## config.mk

```make
export PLATFORM = ihp-sg13g2
export DESIGN_NAME = alu_operand_arbiter
export DESIGN_NICKNAME = d
export VERILOG_FILES = /design/src/rtl/alu_operand_arbiter.sv
export SDC_FILE = /design/constraint.sdc
export NUM_CORES = 1
export LEC_CHECK = 0
export ABC_CLOCK_PERIOD_IN_PS = 1200
export BUFFER_PORTS_ARGS = -buffer_cell sg13g2_buf_2
export CELL_PAD_IN_SITES_DETAIL_PLACEMENT = 1
export CELL_PAD_IN_SITES_GLOBAL_PLACEMENT = 1
export CORE_AREA = 18 18 81 84
export DETAILED_ROUTE_END_ITERATION = 7
export DIE_AREA = 0 0 99 102
export PLACE_DENSITY_LB_ADDON = 0.1
export SLEW_MARGIN = 0
export SYNTH_ARGS = -nofsm -noshare
export SYNTH_HDL_FRONTEND = slang
export SYNTH_SLANG_ARGS = --single-unit
```

## constraint.sdc

```tcl
create_clock -name clk -period 1.2 [get_ports clk]
set_clock_uncertainty 0.15 [all_clocks]
set_input_delay 0.12 -clock clk [delete_from_list [all_inputs] [get_ports clk]]
set_output_delay 0.12 -clock clk [all_outputs]
set_load 0.05 [all_outputs]
```

## src/rtl/alu_operand_arbiter.sv

```systemverilog
// Round-robin arbiter sharing the ALU operand path between requesters A and B.
// The winning operand is registered and offered to the ALU under valid/ready.
module alu_operand_arbiter #(
  parameter int WIDTH = 8
) (
  input  logic             clk,
  input  logic             rst,
  input  logic             req_a,
  input  logic [WIDTH-1:0] a,
  input  logic             req_b,
  input  logic [WIDTH-1:0] b,
  output logic [WIDTH-1:0] o,
  output logic             o_valid,
  input  logic             o_ready,
  output logic             s,
  output logic             ack_a,
  output logic             ack_b
);

  typedef enum logic {IDLE, BUSY} state_t;

  state_t           r_state;
  state_t           w_nextState;
  logic [WIDTH-1:0] r_o;
  logic             r_s;
  logic             r_last;
  logic             w_accept;
  logic             w_eligA;
  logic             w_eligB;
  logic             w_capture;
  logic             w_pickA;

  always_ff @(posedge clk or posedge rst) begin
    if (rst) begin
      r_state <= IDLE;
    end else begin
      r_state <= w_nextState;
    end
  end

  // At an accept edge the requester being served still shows its old request,
  // so only the other side may be captured back-to-back.
  always_comb begin
    w_nextState = r_state;
    w_accept    = (r_state == BUSY) & o_ready;
    w_eligA     = req_a & ((r_state == IDLE) | (w_accept & ~r_s));
    w_eligB     = req_b & ((r_state == IDLE) | (w_accept & r_s));
    w_capture   = w_eligA | w_eligB;
    w_pickA     = w_eligA & (~w_eligB | ~r_last);
    case (r_state)
      IDLE: begin
        if (w_capture) begin
          w_nextState = BUSY;
        end
      end
      BUSY: begin
        if (w_accept && !w_capture) begin
          w_nextState = IDLE;
        end
      end
      default: begin
        w_nextState = IDLE;
      end
    endcase
  end

  always_ff @(posedge clk or posedge rst) begin
    if (rst) begin
      r_o    <= '0;
      r_s    <= 1'b0;
      r_last <= 1'b0;
    end else begin
      if (w_capture) begin
        r_o <= w_pickA ? a : b;
        r_s <= w_pickA;
      end
      if (w_accept) begin
        r_last <= r_s;
      end
    end
  end

  assign o       = r_o;
  assign s       = r_s;
  assign o_valid = (r_state == BUSY);
  assign ack_a   = o_valid & o_ready & r_s;
  assign ack_b   = o_valid & o_ready & ~r_s;

endmodule

```

==> results.md, run 1 <==
- The average instance in the mapped netlist occupies 14.4 µm².
- In the synthesized netlist the dominant register cell turns out to be sg13g2_dfrbpq_1.
- The number of synthesized register bits is 11.
- Global routing finished with a remaining overflow of 0.
- Of all cell types, the one taking the most synthesized area is sg13g2_dfrbpq_1.
- The detail route stage leaves a number of antenna-violating nets equal to 0.
- The clock network latency to the later pin of the worst-skew pair is 170 ps.
- The final cell area excluding filler cells is 1640 µm².
- The run finished with clean final reports.
- The clock buffer count from CTS is 3.
- The layout filler cell count is 307.
- Once detailed placement completed, the half-perimeter wirelength came to 2490 µm.
- The number of antenna diodes is 0.
- The share of total power in combinational logic is 46.5%.
- By area the synthesized netlist is led by sg13g2_dfrbpq_1, sg13g2_a221oi_1, sg13g2_nand2_1.
- The final setup violation count is 0.
- The power spent charging and discharging nets is 0.671 mW.
- The number of clock sinks is 11.
- The design draws 1.76 mW.
- The transition time at the pin with the least slew margin is 170 ps.
- The number of max-fanout violations in the final report is 0.
- The post-route fraction of the period consumed by the critical path is 93.5%.
- The via total after detailed routing is 714.
- The final layout contains 155 nets.
- The sequential cell area fraction in the yosys report is 42.5%.
- Buffers inserted to repair hold after CTS numbered 0.
- Setup repair after global routing left no endpoint under its margin.
- The core box area is 4010 µm².
- The final estimated routing congestion in global placement is 0.510.
- Across the placement rows, the number of tap cells is 0.
- The clock passes through at most 2 buffers.
- The die footprint is 10100 µm².
- In this run the static leakage power is 142 nW.
- The final number of max-transition violations is 0.
- The average detailed-routed wire length per instance is 22.4 µm.
- The kind of launch point of the worst setup path is a flip-flop.
- The critical path arrival is 1030 ps.
- From synthesis to final layout, the design area changed by 29.3%.
- The proportion of layout cells with a drive suffix above 1 is 39.8%.
- The sum of routed wire length over all layers is 2970 µm.
- The quantity of I/O buffers inserted on ports is 32.
- Setup total negative slack on the finished layout was measured at 0 ps.
- Of the total power, registers draw 45.7%.
- Along the worst path, the maximum fanout reaches 8.
- The area taken by flip-flops and latches is 543 µm².
- For this run, the number of Yosys warnings is 1.
- The detailed router finished its first iteration with 24 violations.
- The commonest cells after synthesis are sg13g2_inv_1, sg13g2_nand2_1, sg13g2_dfrbpq_1.
- The hold violation count in the final report was 0.
- Final hold analysis gives a worst-case slack of 41.1 ps.
- Among all cell types in the netlist, the one instantiated most often is sg13g2_inv_1.
- During I/O placement, the number of pins put on the boundary was 33.
- The effective utilization at floorplan is 31.6%.
- The netlist uses 20 different library cells.
- The clock tree from TritonCTS is done.
- The row count is 17.
- The worst path in the final design needs a cycle of 1120 ps, including I/O delays and setup.
- The internal power of the cells totals 1.09 mW.
- The pre-antenna-repair detailed-routing pass consisted of 4 iterations.
- Global routing used 4.40% of the available tracks across all layers.
- Per report_power, the clock group accounts for 7.7% of the total.
- In this run the number of H-tree levels came out at 1.
- For this design the ratio of total power to cell area is 1070 nW/µm².
- The first-pass GRT wire length is 4920 µm.
- Clock-pin slew was measured on the worst setup and hold paths at 70 ps.
- Headroom to the max-slew limit came out at 93.2%.
- The nature of the critical path endpoint is a flip-flop.
- The area share of the largest cell type after synthesis is 42.5%.
- The switching fraction of total power is 38.2%.
- In the synthesized netlist, the number of instances is 88.
- After detailed routing, the number of vias per cell comes to 5.37.
- The root buffer cell chosen for the clock tree is sg13g2_buf_2.
- In this run the cell area measured after placement is 1590 µm².
- The number of global-route vias before repair is 829.
- The height of the chip is 102 µm.
- STA puts the critical path data required time at 1100 ps.
- The max-cap check violation count is 0.
- Static timing analysis puts the maximum clock frequency at 891 MHz.
- The number of nets handed over by synthesis was 109.
- The mapped netlist covers 1270 µm².
- The area of the multi-input gates is 586 µm².
- The type of the tightest min-delay check is in2reg.
- Entering global routing, the biggest net connects 9 pins.
- The detailed-route DRC error count is 0.
- The setup path with the least slack is of type reg2reg.
- The initial antenna violation count is 0.
- Across the VDD grid, the largest voltage drop is 4.52 mV.
- The floorplan die width is 99 µm.
-- metrics by stage --
step | setup WS, ps | instances | util (%)
CTS | 23.8 | 131 | 40.4
floorplan | 40.0 | 88 | -
detailed placement | 55.3 | 127 | 39.6
finish | 78.0 | 133 | 40.9
global route | 0.534 | 133 | 40.9
global placement | 81.5 | 127 | 39.6
-- kinds of logic (layout without fill, tap and decap cells) --
logic type             after synthesis  count (layout)  share of synthesized area, %
buffers and inverters               20              65                          11.3
AOI/OAI and AO/OA                   12              12                          12.4
muxes                                2               2                          3.00
and+or+nand+nor                     43              43                          30.8
DFF                                 11              11                          42.5
-- layout make-up --
class	instances	share of cell area (%)
Clock inverter	1	0.332
Sequential cell	11	33.1
Timing Repair Buffer	45	23.9
Clock buffer	3	1.66
Multi-Input combinational cell	57	35.7
Inverter	16	5.31
-- critical path, stage by stage, from the launching register on --
cell             delay (ps)
sg13g2_dfrbpq_2         220
sg13g2_mux2_2           180
sg13g2_a22oi_1          120
sg13g2_buf_2            150
sg13g2_buf_1            100
sg13g2_nand2_1           50
sg13g2_nand3_1           40
-- final timing paths --
check,start,end,slack [ps],depth (start not counted)
setup / recovery,s,o[4],80,6
hold reg to reg,o[2],o[2],160,2
setup reg to reg,s,o[4],80,6
max in group asynchronous,rst,o[1],620,3
min in group asynchronous,rst,o_valid,70,2
hold / removal,o_ready,o_valid,40,3
-- placed cells by master (no fill, tap or decap) --
cell type        Yosys  layout
sg13g2_a21oi_1       1       1
sg13g2_inv_1        16      17
sg13g2_or2_2         8       8
sg13g2_nand2b_1      8       8
sg13g2_dfrbpq_2      0       2
sg13g2_nor2b_2       2       2
sg13g2_buf_1         0       9
sg13g2_a21o_1        2       2
sg13g2_a22oi_1       2       2
sg13g2_and3_1        1       1
sg13g2_nor2_1        1       1
sg13g2_mux2_2        1       1
sg13g2_dfrbpq_1     11       9
sg13g2_nand3_1       7       7
sg13g2_nand2_1      14      14
sg13g2_nand2_2       1       1
sg13g2_buf_2         2      39
sg13g2_and2_1        1       1
sg13g2_mux2_1        1       1
sg13g2_a221oi_1      7       7
-- metal layers --
layer   global-route usage, %  routed length [µm]
Metal2                   10.4                1530
Metal3                   7.43                1440
Metal4                      0                   4
Metal5                      0                   0
-- timing repair --
| item | CTS | global route |
|---|---|---|
| endpoints found under the hold margin | 0 | 0 |
| endpoints found under the setup margin | 0 | 7 |
| gates resized for setup | 0 | 3 |
| setup buffers | 0 | 2 |
-- sequential cells by signal, indices dropped and copies added (netlist names) --
| name | count |
|---|---|
| o | 8 |
| o_valid | 1 |
| r_last | 1 |
| s | 1 |
-- power groups by stage --
stage / registers [mW] / logic (mW) / clock network [mW]
finish: 0.804 / 0.818 / 0.136
global route: 0.821 / 0.892 / 0.162
CTS: 0.805 / 0.820 / 0.145
detailed placement: 0.819 / 0.817 / 0
global placement: 0.812 / 0.814 / 0
floorplan: 1.07 / 0.325 / 0
(Power assumes the default switching activity.)
==> run 2, diff against run 1 <==
Settings changed: ABC_AREA set to 1.
==> results.md, run 2 <==
- The flow ran to the end, and the final reports show no timing, DRC or antenna violations.
- For this block, the routed nets add up to 3000 µm of wire.
- The final critical delay including setup and external delays is 1080 ps.
- The type of the tightest min-delay check is in2reg.
- Measured along the y axis, the die boundary spans 102 µm.
- The pin count of the biggest net entering global routing is 8.
- The clock network latency to the later pin of the worst-skew pair is 170 ps.
- The area share of the largest cell type after synthesis is 45.6%.
- The commonest cells after synthesis are sg13g2_nand2_1, sg13g2_nor2b_1, sg13g2_dfrbpq_1, sg13g2_inv_1, sg13g2_nor2_1.
- On the critical path the largest part of the delay comes from simple AND/OR/NAND/NOR gates.
- Post-CTS timing repair inserted 0 buffers for setup.
- The hold violation count in the final report is 0.
- The category of the most critical setup path is reg2reg.
- The post-route fraction of the period consumed by the critical path is 90.2%.
- The gate count after technology mapping is 88.
- The CTS clock-pin slew for the worst setup and hold paths is 70 ps.
- Summed over all nets, wire length on Metal3 after detailed routing comes to 1260 µm.
- The sequential cell area fraction in the yosys report is 45.6%.
- The wire length on Metal4 is 6 µm.
- The total number of nets in the final design is 153.
- The top fanout value on the critical path is 6.
- The count of different cell masters after synthesis is 16.
- The number of clock sinks is 11.
- The area added between synthesis and finish is 35.8%.
- In this run the tool buffered the top-level ports with 32 buffer cells.
- The number of antenna diodes in the final layout is 0.
- The core region is 4010 µm².
- The tap cell instance count is 0.
- Setup repair after global routing left no endpoint under its margin.
- Routability-driven placement finished with a final weighted congestion of 0.477.
- The detailed-route DRC error count is 0.
- The end of the worst hold path is o[4].
- The worst setup path is captured at a flip-flop.
- The via total after detailed routing is 632.
- The worst hold path was traced through 4 stages.
- Sorting the synthesized cells by area gives the leading types as sg13g2_dfrbpq_1, sg13g2_nor2b_1, sg13g2_nand2_1.
- The kind of launch point of the worst setup path is a flip-flop.
- The startpoint of the worst hold path is b[4].
- The transition time at the pin with the least slew margin is 172 ps.
- Timing would allow up to 924 MHz.
- For this design the static power due to leakage is 144 nW.
- The average detailed-routed wire length per instance is 22.9 µm.
- The peak per-stage delay on the critical path is 230 ps.
- The initial antenna violation count is 0.
- The number of global-route vias before repair was 716.
- The worst pin sits at a relative slew slack of 93.2%.
- The number of buffer and inverter instances along the worst setup path is 3.
- The count of yosys warnings during synthesis is 1.
- The floorplan step set the die width to 99 µm.
- Leaving out fill and tap cells, the most frequent cell in the layout is sg13g2_buf_2.
- The peak supply drop is 4.04 mV.
- The synthesized netlist net count is 109.
- The final number of max-transition violations is 0.
- The first detailed-routing pass took 3 iterations.
- The worst register-to-register path has a setup slack of 120 ps.
- Setup violations remaining at the end of the flow were counted as 0.
- The number of max-fanout violations in the final report is 0.
- The signal on the critical path passes through inv_4 -> a21oi_2 -> inv_2 -> nand2_2 -> buf_1 -> nor3_1 -> nor2_1 -> nand2_1.
- The capture instance of the worst register-to-register path is o[4].
- The effective utilization at floorplan is 29.5%.
- 33 I/O pins were placed.
- Measured in cells, the most critical reg-to-reg path has a length of 8.
- The count of antenna-violating nets left after detailed routing is 0.
- The post-synthesis average cell area is 13.4 µm².
- The first global-routing pass estimated 4640 µm of wire.
- The register with the most flip-flops in the layout has 8 of them.
- At the worst endpoint, the required time is 1110 ps.
- Summing internal, switching and leakage power gives 1.82 mW.
- The proportion of layout cells with a drive suffix above 1 is 41.2%.
- The row count is 17.
- The Metal2 wire length is 1730 µm.
- sg13g2_dfrbpq_1 takes more of the synthesized area than any other cell.
- The master of the slowest instance on the critical path is sg13g2_dfrbpq_2.
- The max-cap check violation count is 0.
- At the worst endpoint, the arrival time is 990 ps.
- The number of synthesized register bits is 11.
- The die footprint is 10100 µm².
- In the layout the commonest cells are sg13g2_buf_2, sg13g2_nand2_1, sg13g2_nor2b_1.
- The HPWL after detailed placement is 2430 µm.
- The root buffer cell is sg13g2_buf_2.
- In this run the number of H-tree levels came out at 1.
- Among all flip-flop cells after synthesis, the most frequent one is sg13g2_dfrbpq_1.
- TritonCTS built the clock tree.
- In this run the deepest clock path goes through 2 buffers.
- The via-per-instance ratio is 4.82.
- In this run, CTS created clock tree buffers numbering 3.
- Global routing finished with a remaining overflow of 0.
- The most instantiated library cell after synthesis is sg13g2_nand2_1.
- The setup TNS is 0 ps.
- The overall routing resource usage is 4.37%.
- Dividing total power by cell area gives a power density of 1140 nW/µm².
- The number of DRC violations after detailed-routing iteration 0 is 7.
- The synthesized area is 1180 µm².
- The startpoint identified for the worst register-to-register timing path is s.
[run 2: changes by cell type in the layout (fill, tap and decap cells not counted), moves of 5 or more]
cell             delta
sg13g2_buf_1        -7
sg13g2_nand3_1      -5
sg13g2_nand2b_1     -8
sg13g2_nor2b_1     +15
sg13g2_inv_1        -5
sg13g2_a221oi_1     -7
sg13g2_nor2_1       +7
sg13g2_nor3_1       +7
sg13g2_or2_2        -8
[run 2: worst max-delay path by stage]
stage          from  cells after the start  slack [ps]   end
2_1_floorplan     s                      7          80  o[0]
3_3_place_gp      s                      7         140  o[1]
3_5_place_dp      s                      7          70  o[0]
4_1_cts           s                      7          30  o[0]
5_1_grt           s                      7           1  o[0]
6_report          s                      8         120  o[4]
[run 2: area by class of cell]
class,instances,area [µm²]
Clock buffer,3,27.2
Multi-Input combinational cell,63,561
Timing Repair Buffer,39,379
Clock inverter,1,5.44
Inverter,14,88.9
Sequential cell,11,543
Fill cell,315,2410
[run 2: through the flow]
step                      util, %  worst slack, ps  hold WS, ps  cells  instance area [µm²]
final                        40.0              118         23.6    131                 1600
after global routing         40.0            0.985         16.1    131                 1600
after CTS                    39.8             32.0         8.65    131                 1600
after detailed placement     38.2             68.6          155    125                 1530
after global placement       38.2              137          151    125                 1530
after floorplan                 -             78.0         43.8     88                 1180
[run 2: worst register-to-register path, stage delays in order (launching register included)]
cell             delay, ps
sg13g2_dfrbpq_2        230
sg13g2_inv_4            40
sg13g2_a21oi_2          70
sg13g2_inv_2            40
sg13g2_nand2_2         120
sg13g2_buf_1           120
sg13g2_nor3_1          120
sg13g2_nor2_1           60
sg13g2_nand2_1          30
[run 2: cell families (layout without fill, tap and decap cells)]
kind of cell	Yosys count	after routing	share of synthesized area (%)
AND/OR/NAND/NOR	58	58	42.1
buffers and inverters	14	57	7.53
flip-flops	11	11	45.6
AO/OA/AOI/OAI	5	5	4.76
[run 2: timing repair]
action / 4_1_cts / 5_1_grt
hold buffers: 2 / 0
endpoints found under the setup margin: 0 / 7
resized for setup: 0 / 3
hold endpoints to repair: 2 / 0
[run 2: per-layer routing]
metal / track usage (%) / part of all wire (%) / vias to the layer above
Metal1: - / - / 362
Metal5: 0 / 0 / -
Metal2: 11.0 / 58 / 268
Metal4: 0 / 0.20 / 0
Metal3: 6.84 / 42 / 2
[run 2: where the power goes]
part           total (mW)  internal (mW)  switching [mW]
sequential          0.805          0.736          0.0692
combinational       0.885          0.302           0.583
clock               0.133         0.0526          0.0803
total                1.82           1.09           0.733
==> run 3, diff against run 2 <==
Settings changed: ABC_CLOCK_PERIOD_IN_PS 1200 to 1400, CORE_AREA 18 18 81 84 to 35 35 98 101, DIE_AREA 0 0 99 102 to 0 0 133 136, GPL_TIMING_DRIVEN set to 0.
Clock period 1.2 ns to 1.4 ns, I/O delays scaled along.
==> results.md, run 3 (same netlist as run 2, synthesis figures left out) <==
- The first-pass GRT wire length is 5250 µm.
- The clock share of power is 7.5%.
- Once detailed placement completed, the half-perimeter wirelength came to 3010 µm.
- Traced cell by cell, the critical path runs through dlygate4sd3_1 -> buf_2 -> a21oi_2 -> nor2_2 -> nor2_2 -> buf_1 -> nor2b_1 -> nand2_1 -> nand2_1.
- The flip-flop count of the largest register after layout is 8.
- The detail route stage leaves a number of antenna-violating nets equal to 0.
- Power spread over the standard cell area amounts to 995 nW/µm².
- The total global routing overflow is 0.
- Cells fill 40.6% of the core in the end.
- Measured along the x axis, the die boundary spans 133 µm.
- The number of cells in the finished layout apart from fillers is 128.
- Setup repair after global routing left no endpoint under its margin.
- The flow ran to the end, and the final reports show no timing, DRC or antenna violations.
- Setup violations remaining at the end of the flow were counted as 0.
- The row count is 16.
- The leading cell type in the layout, fill and taps excluded is sg13g2_buf_2.
- The finished cells cover 1540 µm².
- The clock drives 11 sinks.
- The total number of nets in the final design is 150.
- The max-cap check violation count is 0.
- The root buffer cell is sg13g2_buf_2.
- The largest single stage delay on the critical path is 350 ps.
- The power spent charging and discharging nets is 0.631 mW.
- The length of the first detailed-routing pass in iterations is 3.
- The hold violation count in the final report came to 0.
- The portion of total power attributed to sequential cells is 44.4%.
- The number of H-tree levels is 1.
- For this configuration, the core starts out at a cell density of 31.1%.
- The final estimated routing congestion in global placement is 0.487.
- The static leakage power is 136 nW.
- At the pin with the least slew margin, the transition time is 278 ps.
- The switching fraction of total power is 41.0%.
- The number of DRC violations after detailed-routing iteration 0 is 16.
- Using the TritonRoute via totals, the vias-per-cell ratio works out to 4.92.
- The top fanout value on the critical path is 8.
- The nature of the critical path endpoint is a flip-flop.
- The floorplan step defined a die boundary enclosing 18100 µm².
- The number of post-CTS setup repair buffers is 0.
- In this run the tightest slew margin relative to its limit is 88.9%.
- Compared with the post-synthesis result, the final layout area differs by 30.7%.
- The worst setup slack before clock tree synthesis is 198 ps.
- The type of the tightest min-delay check is in2reg.
- The setup path with the least slack is of type in2reg.
- The multi-input combinational cells in the finished layout cover a total of 553 µm².
- The clock passes through at most 2 buffers.
- The core box area is 3800 µm².
- The final critical delay including setup and external delays is 1300 ps.
- The post-layout worst setup margin is 99.5 ps.
- After detailed routing, the average wire length per cell comes to 28.1 µm.
- The CTS clock-pin slew for the worst setup and hold paths is 70 ps.
- The initial antenna violation count came to 0.
- The via total after detailed routing is 630.
- Cells with a size suffix above 1 make up 37.5% of the layout.
- The master of the slowest instance on the critical path is sg13g2_dlygate4sd3_1.
- The required time of the critical path is 1310 ps.
- The post-route fraction of the period consumed by the critical path is 92.9%.
- STA classifies the critical path startpoint as an input port.
- The tap cell instance count is 0.
- The number of global-route vias before repair is 738.
- The clock tree from TritonCTS is done.
- The detailed-route DRC error count is 0.
- Entering global routing, the biggest net connects 9 pins.
- Based on the critical path, the design can be clocked at up to 769 MHz.
- The area taken by flip-flops and latches is 539 µm².
- The library cells used most frequently in the layout, excluding fill and tap cells, are sg13g2_buf_2, sg13g2_nand2_1, sg13g2_nor2b_1.
- The clock buffer count from CTS is 3.
- The overall routing resource usage is 2.76%.
- Counting tap cells, the placed design contains a total of 123 instances.
- The clock network latency to the later pin of the worst-skew pair is 160 ps.
- The post-detailed-placement cell area is 1490 µm².
- 33 I/O pins were placed.
- The sum of routed wire length over all layers is 3600 µm.
- For the worst setup path, the data arrival time is 1210 ps.
- The internal power of the cells totals 0.906 mW.
- Across the VDD grid, the largest voltage drop is 6.55 mV.
- The layout filler cell count is 292.
- The final number of max-transition violations is 0.
- The quantity of I/O buffers inserted on ports is 32.
- The number of max-fanout violations in the final report came to 0.
- The share of total power dissipated in combinational logic is 48.2%.
- The height of the chip is 136 µm.
- 0 antenna diodes ended up in the layout.
- The setup TNS is 0 ps.
-- run 3: final timing paths --
kind,cells past startpoint,endpoint,from,slack (ps)
min in group asynchronous,2,o_valid,rst,110
worst min-delay path,3,o[7],a[7],30
worst max-delay path,9,o[3],o_ready,100
max in group asynchronous,3,o[1],rst,670
worst max register to register,7,o[3],s,250
worst min register to register,2,r_last,r_last,190
-- run 3: power by group through the flow --
stage	Clock [mW]	Combinational [mW]	Sequential, mW
2_1_floorplan	0	0.292	0.910
3_3_place_gp	0	0.737	0.686
3_5_place_dp	0	0.758	0.690
4_1_cts	0.121	0.760	0.683
5_1_grt	0.132	0.814	0.694
6_report	0.115	0.740	0.681
-- run 3: critical path: cells and delay by family --
| family | cells | cell delay (ps) |
|---|---|---|
| AOI/OAI and AO/OA | 1 | 80 |
| buffers and inverters | 3 | 610 |
| and+or+nand+nor | 5 | 360 |
-- run 3: per-stage QoR --
stage                     hold slack [ps]  total power, mW
after floorplan                      63.8             1.20
after global placement                164             1.42
after detailed placement              166             1.45
after CTS                            28.3             1.56
after global routing                 36.6             1.64
final                                31.5             1.54
-- run 3: what timing repair did --
item	4_1_cts	5_1_grt
gates resized for setup	0	1
hold buffers	1	0
endpoints found under the setup margin	0	7
endpoints found under the hold margin	1	0
-- run 3: metal layers --
metal / track usage, % / wire [µm]
Metal2: 6.47 / 1970
Metal3: 4.77 / 1620
Metal4: 0 / 4
Metal5: 0 / 0
-- run 3: layout make-up --
| type | instances | share of cell area, % |
|---|---|---|
| Clock buffer | 3 | 1.76 |
| Clock inverter | 1 | 0.353 |
| Inverter | 14 | 5.76 |
| Multi-Input combinational cell | 63 | 35.8 |
| Sequential cell | 11 | 34.9 |
| Timing Repair Buffer | 36 | 21.4 |
